## src/rtl/instr_mem_pkg.sv

```systemverilog
// Shared definitions for the instruction memory: FSM states and the default boot image.
// Latency: n/a (types, constants and a pure helper function only).
// Backpressure: n/a.
package instr_mem_pkg;

  typedef enum logic [0:0] {
    BOOT = 1'b0,
    RUN  = 1'b1
  } imem_state_t;

  localparam int IMAGE_LEN = 8;
  localparam int IMAGE_AW  = $clog2(IMAGE_LEN);

  localparam logic [15:0] DEFAULT_IMAGE [IMAGE_LEN] = '{
    16'h9005, 16'h910A, 16'h5201, 16'h3301,
    16'h4401, 16'h1703, 16'h1804, 16'h7F78
  };

  // Image word for a given array index; locations past the image boot as zero.
  function automatic logic [15:0] img_word(input int unsigned idx);
    logic [IMAGE_AW-1:0] w_idx;
    w_idx = idx[IMAGE_AW-1:0];
    if (idx < IMAGE_LEN) begin
      return DEFAULT_IMAGE[w_idx];
    end
    return 16'h0000;
  endfunction

endpackage

```

## src/rtl/instr_mem_sp_ram_rf.sv

```systemverilog
// 1R1W register-file array with a registered, read-first read port.
// Latency: 1 cycle from i_re to o_rd_data; writes land at the accepting edge.
// Backpressure: none; o_rd_data holds whenever i_re is low.
module sp_ram_rf #(
  parameter int DATA_W = 16,
  parameter int ADDR_W = 3
) (
  input  logic              clk,
  input  logic              rst,
  input  logic              i_we,
  input  logic [ADDR_W-1:0] i_wr_addr,
  input  logic [DATA_W-1:0] i_wr_data,
  input  logic              i_re,
  input  logic [ADDR_W-1:0] i_rd_addr,
  output logic [DATA_W-1:0] o_rd_data
);

  localparam int DEPTH = 1 << ADDR_W;

  // Storage is deliberately not reset; the boot sequencer rewrites every word.
  logic [DATA_W-1:0] r_mem [DEPTH];
  logic [DATA_W-1:0] r_rd_data;

  // Write port: commit the word at the clock edge.
  always_ff @(posedge clk) begin
    if (i_we) begin
      r_mem[i_wr_addr] <= i_wr_data;
    end
  end

  // Read port: samples the pre-edge contents, so a same-address write is read-first.
  always_ff @(posedge clk) begin
    if (rst) begin
      r_rd_data <= '0;
    end else if (i_re) begin
      r_rd_data <= r_mem[i_rd_addr];
    end
  end

  assign o_rd_data = r_rd_data;

endmodule

```

## src/rtl/instr_mem.sv

```systemverilog
// Writable instruction memory: boots the default image, then serves valid/ready fetches.
// Latency: 1 cycle from request accept to rsp_valid/rsp_data; writes land at the accepting edge.
// Backpressure: a stalled response blocks new fetches (req_ready low); writes are never stalled in RUN.
module instr_mem
  import instr_mem_pkg::*;
#(
  parameter int DATA_W = 16,
  parameter int ADDR_W = 3
) (
  input  logic              clk,
  input  logic              rst,
  input  logic              req_valid,
  output logic              req_ready,
  input  logic [ADDR_W-1:0] req_addr,
  output logic              rsp_valid,
  input  logic              rsp_ready,
  output logic [DATA_W-1:0] rsp_data,
  input  logic              wr_en,
  output logic              wr_ready,
  input  logic [ADDR_W-1:0] wr_addr,
  input  logic [DATA_W-1:0] wr_data,
  output logic              boot_done
);

  localparam int DEPTH = 1 << ADDR_W;

  // The image must fit in the array; a larger image is a build error, never a silent truncation.
  if (IMAGE_LEN > DEPTH) begin : g_image_fits
    $error("instr_mem: IMAGE_LEN exceeds array depth");
  end

  imem_state_t       r_state;
  logic [ADDR_W-1:0] r_cnt;
  logic              r_rsp_valid;

  logic              w_run;
  logic              w_accept;
  logic              w_ram_we;
  logic [ADDR_W-1:0] w_ram_wr_addr;
  logic [DATA_W-1:0] w_ram_wr_data;
  logic [DATA_W-1:0] w_boot_word;
  logic [DATA_W-1:0] w_rd_data;

  assign w_run       = (r_state == RUN);
  assign w_boot_word = DATA_W'(img_word(32'(r_cnt)));

  // Single-entry response slot: a new fetch is taken when the slot is empty or draining now.
  assign req_ready = w_run && (!r_rsp_valid || rsp_ready);
  assign wr_ready  = w_run;
  assign w_accept  = req_valid && req_ready && !rst;

  // Write-port mux: the boot sequencer owns the array until RUN, then the external write port.
  always_comb begin
    w_ram_we      = 1'b0;
    w_ram_wr_addr = wr_addr;
    w_ram_wr_data = wr_data;
    if (!rst) begin
      if (w_run) begin
        w_ram_we = wr_en;
      end else begin
        w_ram_we      = 1'b1;
        w_ram_wr_addr = r_cnt;
        w_ram_wr_data = w_boot_word;
      end
    end
  end

  // Boot sequencer: one image word per cycle, then park in RUN until the next reset.
  always_ff @(posedge clk) begin
    if (rst) begin
      r_state <= BOOT;
      r_cnt   <= '0;
    end else if (r_state == BOOT) begin
      r_cnt <= r_cnt + 1'b1;
      if (&r_cnt) begin
        r_state <= RUN;
      end
    end
  end

  // Response valid: set on accept, cleared on a drain with no replacement fetch.
  always_ff @(posedge clk) begin
    if (rst) begin
      r_rsp_valid <= 1'b0;
    end else if (w_accept) begin
      r_rsp_valid <= 1'b1;
    end else if (rsp_ready) begin
      r_rsp_valid <= 1'b0;
    end
  end

  sp_ram_rf #(
    .DATA_W (DATA_W),
    .ADDR_W (ADDR_W)
  ) u_ram (
    .clk       (clk),
    .rst       (rst),
    .i_we      (w_ram_we),
    .i_wr_addr (w_ram_wr_addr),
    .i_wr_data (w_ram_wr_data),
    .i_re      (w_accept),
    .i_rd_addr (req_addr),
    .o_rd_data (w_rd_data)
  );

  assign rsp_valid = r_rsp_valid;
  assign rsp_data  = w_rd_data;
  assign boot_done = w_run;

endmodule

```

## config.mk

```make
export PLATFORM = ihp-sg13g2
export DESIGN_NAME = instr_mem
export DESIGN_NICKNAME = d
export VERILOG_FILES = /design/src/rtl/instr_mem_pkg.sv /design/src/rtl/instr_mem_sp_ram_rf.sv /design/src/rtl/instr_mem.sv
export SDC_FILE = /design/constraint.sdc
export NUM_CORES = 1
export LEC_CHECK = 0
export CORE_MARGIN = 22
export CORE_UTILIZATION = 60
export DETAILED_ROUTE_END_ITERATION = 7
export DONT_BUFFER_PORTS = 1
export PLACE_DENSITY = 0.77
export SLEW_MARGIN = 30
export SYNTH_ARGS = -nofsm -noshare
export SYNTH_HDL_FRONTEND = slang
export SYNTH_SLANG_ARGS = --single-unit
```

## constraint.sdc

```tcl
create_clock -name clk -period 1.7 [get_ports clk]
set_clock_uncertainty 0.1 [all_clocks]
set_input_delay 0.085 -clock clk [delete_from_list [all_inputs] [get_ports clk]]
set_output_delay 0.085 -clock clk [all_outputs]
set_load 0.03 [all_outputs]
```

Word-level counts from Yosys, hierarchy flattened
Memory sizes are Yosys's and may differ from the RTL's. A register that Yosys moved wholly into a read port is not among the register bits.
Index checks and enable logic that the tools add are counted.
Storage, ports and cells
  bits in registers: 5
  bits in writable memories: 128
  input bits: 27
  memories: 2
  word-level logic and storage cells: 30
  memory bits (read-only): 128
  output and inout bits: 20
Memories
  (name not given): depth 8, width 16, rd ports 1, clocked after memory_dff 0, wr ports 0, RTL line instr_mem_pkg.sv:24  | return DEFAULT_IMAGE[w_idx];
  u_ram.r_mem: depth 8, width 16, rd ports 1, clocked after memory_dff 1, wr ports 1, RTL line instr_mem_sp_ram_rf.sv:21  | logic [DATA_W-1:0] r_mem [DEPTH];
Cells by class
  magnitude comparators: 1
  bitwise logic cells: 1
  $add $sub $neg: 1
  reductions and logical operators: 8
  muxes and demuxes: 14
Operator list (count)
  $mux W16: 4
  $mux W1: 8
  $mux W3: 2
  $ge A4 B4 Y1 const B: 1
  $not A3 Y4: 1
  $add A3 B1 Y3 const B: 1
  $logic_and A1 B1 Y1: 3
  $reduce_and A3 Y1: 1
  $logic_not A1 Y1: 2
  $reduce_bool A2 Y1: 1
  $logic_or A1 B1 Y1: 1

Longest topological paths before layout
Gate-level depths: netlist (run 1).
  word-level depth: 6
  mapped depth: 8

Modules after synthesis
From an unflattened synthesis (run 1), not the netlist that was laid out.
Unflattened totals
  cell total of the unflattened synthesis: 599
  area, all modules: 13433.8 sq um
By module, submodules not included
  sp_ram_rf: cells an instance 518, area each 12445.0 sq um, seq. area each 7054.4 sq um, times used 1
  instr_mem: cells an instance 81, area each 988.8 sq um, seq. area each 244.9 sq um, times used 1

Least setup slack after synthesis (run 1)
OpenSTA, ideal clock, no wires.
  path type: flip-flop to flip-flop
  start: register r_state, in the netlist boot_done
  end: memory u_ram.r_mem[2][0]
  required time: 1.478 ns
  arrival: 1.105 ns
  path buffers: 4
  stages on the path, launching flop included: 9
  slack: 0.373 ns
  path through: dfrbpq_1 > or2_1 > buf_4 > buf_8 > mux2_2 > nand2_2 > buf_8 > buf_16 > mux2_1
On the way
  cells in the longest elaborated chain, start to end: 4
  elaborated cells on any way between the ends: 8
  classes of those cells: mux (8)
Ends and longest elaborated chain
  start: declaration: RTL line instr_mem.sv:32  | imem_state_t r_state;
  start signal: assignment: RTL line instr_mem.sv:71  | r_state <= BOOT;
  start signal: assignment: RTL line instr_mem.sv:76  | r_state <= RUN;
  $mux W1: RTL line instr_mem.sv:58  | if (w_run) begin
  $mux W1: RTL line instr_mem.sv:57  | if (!rst) begin
  $mux W1: RTL line instr_mem_sp_ram_rf.sv:26  | if (i_we) begin
  $mux W1 (not written as such): RTL line instr_mem_sp_ram_rf.sv:27  | r_mem[i_wr_addr] <= i_wr_data;
  end: declaration: RTL line instr_mem_sp_ram_rf.sv:21
Parallel ways exist; a longest one is shown, timed or not.

Worst setup path after layout (run 1)
  start: register r_state, in the netlist boot_done
  end: memory u_ram.r_mem[4][12]
Same word-level chain as after synthesis.

==> results.yml, run 1 <==
setup_path:
  critPathTopFamily: "simple AND/OR/NAND/NOR gates"
  crit_cells: 6
  cp-start-kind: "flop"
  r2r_end: "u_ram.r_mem[4][12]"
  endpoint: "u_ram.r_mem[4][12]"
  crit_required_ns: 1.85
  reg2regPathDepth: 6
  r2r_slack_ns: 0.18
  cp_max_fo: 8
  worstSetupPathType: "flop to flop"
  crit-reg2reg-launch: "boot_done"
  end_kind: "flop"
  critical_path_buf_inv_count: 2
  crit_start: "boot_done"
  crit_arrival_ns: 1.66
  critPathSlowestCell: "nand2_1"
  slowest_delay_ns: 0.27
  path_cells: "buf_1 > nand3b_1 > a21oi_2 > nand2_1 > buf_2 > mux2_1"
floorplanning:
  io_pins: 47
  core-area_mm2: 0.02201
  die_area_mm2: 0.03754
  die_h_um: 193.8
  nWellTaps: 0
  initial_core_util_pct: 61.14
  fp.dieW_um: 193.8
  num_rows: 39
timing:
  max_slew.worst_pin.slew_ns: 0.4885
  timing.setup.tns_ns: 0
  setup_viol: 0
  clock.fmax_ghz: 0.6595
  maxSlewViolCount: 0
  drv_fanout: 1
  timing.hold.ws_ns: -0.02343
  finalCritPeriodShare_pct: 89.20
  rsz0062_at_grt: "false"
  finalCriticalPeriod_ns: 1.516
  slew_headroom_pct: 80.52
  hold_viol: 6
grt:
  top_usage_layer: "Metal2"
  grt_pass1_vias: 4949
  grtUsagemetal2_pct: 22.37
  antenna_found_initial: 0
  globalRoutemetal3Util_pct: 13.19
  grt_max_degree: 129
  grt_pass1_wl_mm: 35.65
  grtUsagemetal4_pct: 0.09709
  grt_util_all_layers_pct: 8.643
  grt_remaining_overflow: 0
routing:
  routed_wl_mm: 23.35
  drt_iter0_drc: 251
  drc: 0
  via_per_inst: 5.917
  drtAntennaViolNets: 0
  num_vias: 4769
  routedWlPerCell_um: 28.97
  drt_pass1_iterations: 4
layout:
  utilization_pct: 71.64
  regArea_mm2: 0.007299
  layout.nets: 824
  num_antenna_cells: 0
  multi_input_area_mm2: 0.005184
  drive_above_1_share_pct: 8.313
  syn2layout_area_growth_pct: 17.17
  fillers: 884
place:
  port_buffers: 0
  gp_congestion: 0.4980
  dp_hpwl_mm: 15.88
power:
  power_leakage_nw: 522.0
  ir_worst_vdd_uv: 16770
  power_density_mw_per_mm2: 739.4
yosys:
  synth_top_area_share_pct: 54.25
  yosysUniqueCellTypes: 30
  synth_area_per_cell_um2: 22.39
  ys.flop_type: "dfrbpq_1"
  synth_area_mm2: 0.01346
  synth_top_area_cell: "dfrbpq_1"
  synth_area_leaders: "dfrbpq_1 (54%), mux2_1 (18%), o21ai_1 (5.9%)"
  netlist_top_cells_count: "dfrbpq_1 (149), mux2_1 (131), o21ai_1 (88)"
  synth.yosys.seq_area_share_pct: 54.25
  ys_seq_elements: 149
  synth_cells: 601
  yosys_warnings: 1
  synth.most_common_cell: "dfrbpq_1"
clock_tree:
  clock_latency_ns: 0.37
  cts_inserted_buffers: 49
  cts_tree: "built"
  h-tree-depth: 5
  cts-root-buf: "buf_8"
  cts_hold_buffers: 16
  cts_setup_buffers: 0
  cts_buffer_depth: 3
  cts_resized: 0
  clock-sinks: 149
  clkSlewWorstSetupHoldPaths_ns: 0.03
run:
  cap_violations: 0
min_path:
  hp-class: "primary input to flop"
run_status:
  outcome: "finished with violations"
  violations: "negative hold slack, max-fanout violations"
layout make-up:
cell class                 count  share of cell area, %
tie                          149                  6.859
timing repair buffer          62                  3.901
sequential                   149                  46.30
multi-input combinational    382                  32.88
clock buffer                  49                  9.541
clock inverter                11                 0.3798
inverter                       4                 0.1381
worst reg2reg max path, delay by kind of cell, from the launching register on:
family                 cells  stage delay, ns
AND/OR/NAND/NOR            2            0.41
buffers and inverters      2            0.38
flip-flops                 1            0.22
multiplexers               1            0.15
AO/OA/AOI/OAI              1            0.14
worst min path at each step:
stage	slack (ns)	to	startpoint	depth (start not counted)
2_1_floorplan	0.09	rsp_valid	req_valid	2
3_3_place_gp	0.05	rsp_valid	rst	1
3_5_place_dp	0.05	rsp_valid	rst	1
4_1_cts	0.004	u_ram.o_rd_data[0]	req_addr[2]	3
5_1_grt	0.002	u_ram.r_mem[2][8]	wr_data[8]	3
6_report	-0.02	u_ram.o_rd_data[7]	req_addr[2]	3
per-stage QoR:
stage / std cells / setup slack [ns] / cell area [um^2] / hold slack, ns / power [mW]
after floorplan: 749 / 0.3734 / 14530 / 0.09423 / 7.411
after global placement: 726 / 0.2438 / 13910 / 0.04697 / 7.533
after detailed placement: 726 / 0.1825 / 13910 / 0.04850 / 7.609
after CTS: 802 / 0.1770 / 15740 / 0.004167 / 11.68
after global routing: 806 / 0.07619 / 15770 / 0.002017 / 12.03
final: 806 / 0.1836 / 15770 / -0.02343 / 11.66
sequential cells by signal, summed over array words and instances, names as in the netlist:
name,flops
u_ram.r_mem,128
rsp_valid,1
r_cnt,3
boot_done,1
u_ram.o_rd_data,16
where the power goes:
part / internal [mW] / switching, mW / total [mW]
Sequential: 6.04 / 0.339 / 6.38
Combinational: 0.812 / 0.450 / 1.26
Clock: 2.81 / 1.21 / 4.01
placed cells by master, fill, tap and decap left out, types with 4 or more instances in the layout:
cell type        n
buf_8           33
nand2_1         15
a21o_1           9
dlygate4sd3_1   16
tiehi          149
buf_2           11
mux4_1          16
o21ai_1         88
nand2b_1        68
a21oi_1         21
nor2b_1          4
nor2_1           6
dfrbpq_1       149
buf_16          16
mux2_1         131
inv_1           15
buf_1           35
kinds of logic (layout without fill, tap and decap cells):
| family | count (synthesis) | in the layout | share of synthesized area, % |
|---|---|---|---|
| other | 1 | 149 | 0.05394 |
| AOI/OAI and AO/OA | 120 | 120 | 8.414 |
| xor gates and xnor gates | 4 | 4 | 0.4315 |
| DFF | 149 | 149 | 54.25 |
| buffers and inverters | 69 | 126 | 7.174 |
| and+or+nand+nor | 110 | 110 | 7.335 |
| muxes | 148 | 148 | 22.34 |
per-layer routing:
metal	wire length [um]	vias up
Metal5	0	-
Metal4	771	0
Metal3	9855	122
Metal2	12730	2162
Metal1	-	2485
No activity file was read; power rests on OpenSTA's default activity.
==> inputs of run 2 (changes only) <==
==> constraint.sdc (replaced) <==
create_clock -name clk -period 1.7 [get_ports clk]
set_clock_uncertainty 0.1 [all_clocks]
set_input_delay 0.51 -clock clk [delete_from_list [all_inputs] [get_ports clk]]
set_output_delay 0.51 -clock clk [all_outputs]
set_load 0.03 [all_outputs]
==> results.yml, run 2 (synthesis gave the netlist of run 1 again) <==
timing:
  clock.fmax_ghz: 0.6206
  timing.hold.ws_ns: 0.09751
  slew_headroom_pct: 86.31
  setup_viol: 0
  finalCritPeriodShare_pct: 94.78
  maxSlewViolCount: 0
  timing.setup.tns_ns: 0
  max_slew.worst_pin.slew_ns: 0.3433
  finalCriticalPeriod_ns: 1.611
  rsz0062_at_grt: "false"
  hold_viol: 0
  drv_fanout: 1
floorplanning:
  initial_core_util_pct: 61.14
  die_area_mm2: 0.03754
  nWellTaps: 0
  io_pins: 47
  core-area_mm2: 0.02201
  fp.dieW_um: 193.8
  die_h_um: 193.8
  num_rows: 39
setup_path:
  cp-start-kind: "flop"
  crit-reg2reg-launch: "rsp_valid"
  crit_start: "boot_done"
  cp_common_cell: "buf_1"
  critPathSlowestCell: "dfrbpq_1"
  cp_max_fo: 7
  crit_arrival_ns: 1.00
  critPathTopFamily: "buffers and inverters"
  crit_required_ns: 1.09
  critical_path_buf_inv_count: 2
  end_kind: "output port"
  worstSetupPathType: "flop to output port"
  slowest_delay_ns: 0.25
  path_cells: "buf_1 > buf_1"
grt:
  grt_max_degree: 129
  grt_util_all_layers_pct: 8.561
  antenna_found_initial: 0
  grt_pass1_vias: 4989
  grt_pass1_wl_mm: 35.55
  grt_remaining_overflow: 0
layout:
  regMostFlops: "u_ram.r_mem"
  final_cell_mix: "dfrbpq_1 (149), tiehi (149), mux2_1 (131), o21ai_1 (88), nand2b_1 (68)"
  fillers: 918
  syn2layout_area_growth_pct: 16.19
  num_antenna_cells: 0
  layout.nets: 815
  drive_above_1_share_pct: 9.159
  largest_register_ffs: 128
place:
  gp_congestion: 0.4927
  port_buffers: 0
  dp_hpwl_mm: 16.39
routing:
  via_per_inst: 5.987
  dr_wl_metal4_um: 733
  routed_wl_mm: 23.28
  drc: 0
  highest_layer: "Metal5"
  drt_iter0_drc: 248
  wl_metal2_mm: 12.49
  drt_pass1_iterations: 4
  num_vias: 4772
  routed-wl-metal3_mm: 10.05
  routedWlPerCell_um: 29.20
  drtAntennaViolNets: 0
run_status:
  outcome: "finished with violations"
  violations: "max-fanout violations"
clock_tree:
  clock-sinks: 149
  h-tree-depth: 5
  cts_setup_buffers: 0
  cts_buffer_depth: 3
  cts-root-buf: "buf_8"
  cts_tree: "built"
  cts_resized: 0
  clock_latency_ns: 0.37
  cts_hold_buffers: 0
  clkSlewWorstSetupHoldPaths_ns: 0.03
  cts_inserted_buffers: 49
power:
  power_density_mw_per_mm2: 745.1
  ir_worst_vdd_uv: 19730
  power_leakage_nw: 519.6
min_path:
  hp-class: "primary input to flop"
  hold_start: "rst"
run:
  cap_violations: 0
## run 2: cell count changes in the layout (fill, tap and decap cells not counted), sizes merged
cell,change
buf,+7
dlygate4sd3,-16
## run 2: stage by stage
step	utilization (%)	worst slack, ns	cells	power, mW	cell area (um^2)
global placement	63.90	0.08231	736	7.551	14060
detailed placement	63.94	-0.01665	737	7.626	14070
finish	71.04	0.08868	797	11.65	15630
floorplan	-	0.2165	749	7.411	14530
global route	71.04	0.01639	797	12.00	15630
CTS	71.04	0.06868	797	11.67	15630
## run 2: layout make-up
class / instances / area (um^2) / area share, %
clock buffer: 49 / 1504 / 9.621
clock inverter: 11 / 59.88 / 0.3830
inverter: 4 / 21.77 / 0.1393
multi-input combinational: 382 / 5184 / 33.16
sequential: 149 / 7299 / 46.69
tie: 149 / 1081 / 6.917
timing repair buffer: 53 / 484.4 / 3.099
## run 2: worst paths after layout
check / endpoint / slack [ns] / depth (start not counted)
max: boot_done / 0.09 / 2
min: r_cnt[0] / 0.1 / 1
max reg2reg: u_ram.o_rd_data[7] / 0.22 / 6
min reg2reg: u_ram.r_mem[6][13] / 0.21 / 1
## run 2: routing by layer
| metal | up-vias | track usage [%] |
|---|---|---|
| Metal4 | 2 | 0.4490 |
| Metal2 | 2191 | 21.60 |
| Metal3 | 113 | 13.22 |
| Metal1 | 2466 | - |
| Metal5 | - | 0 |
## run 2: report_power, final
part           internal (mW)  switching [mW]
sequential              6.04           0.332
clock                   2.81            1.23
combinational          0.795           0.439
## run 2: worst reg2reg max path, delay by kind of cell (launching register included)
| family | cells | stage delay (ns) |
|---|---|---|
| buffers and inverters | 2 | 0.36 |
| AO/OA/AOI/OAI | 2 | 0.19 |
| flip-flops | 1 | 0.25 |
| AND/OR/NAND/NOR | 2 | 0.47 |
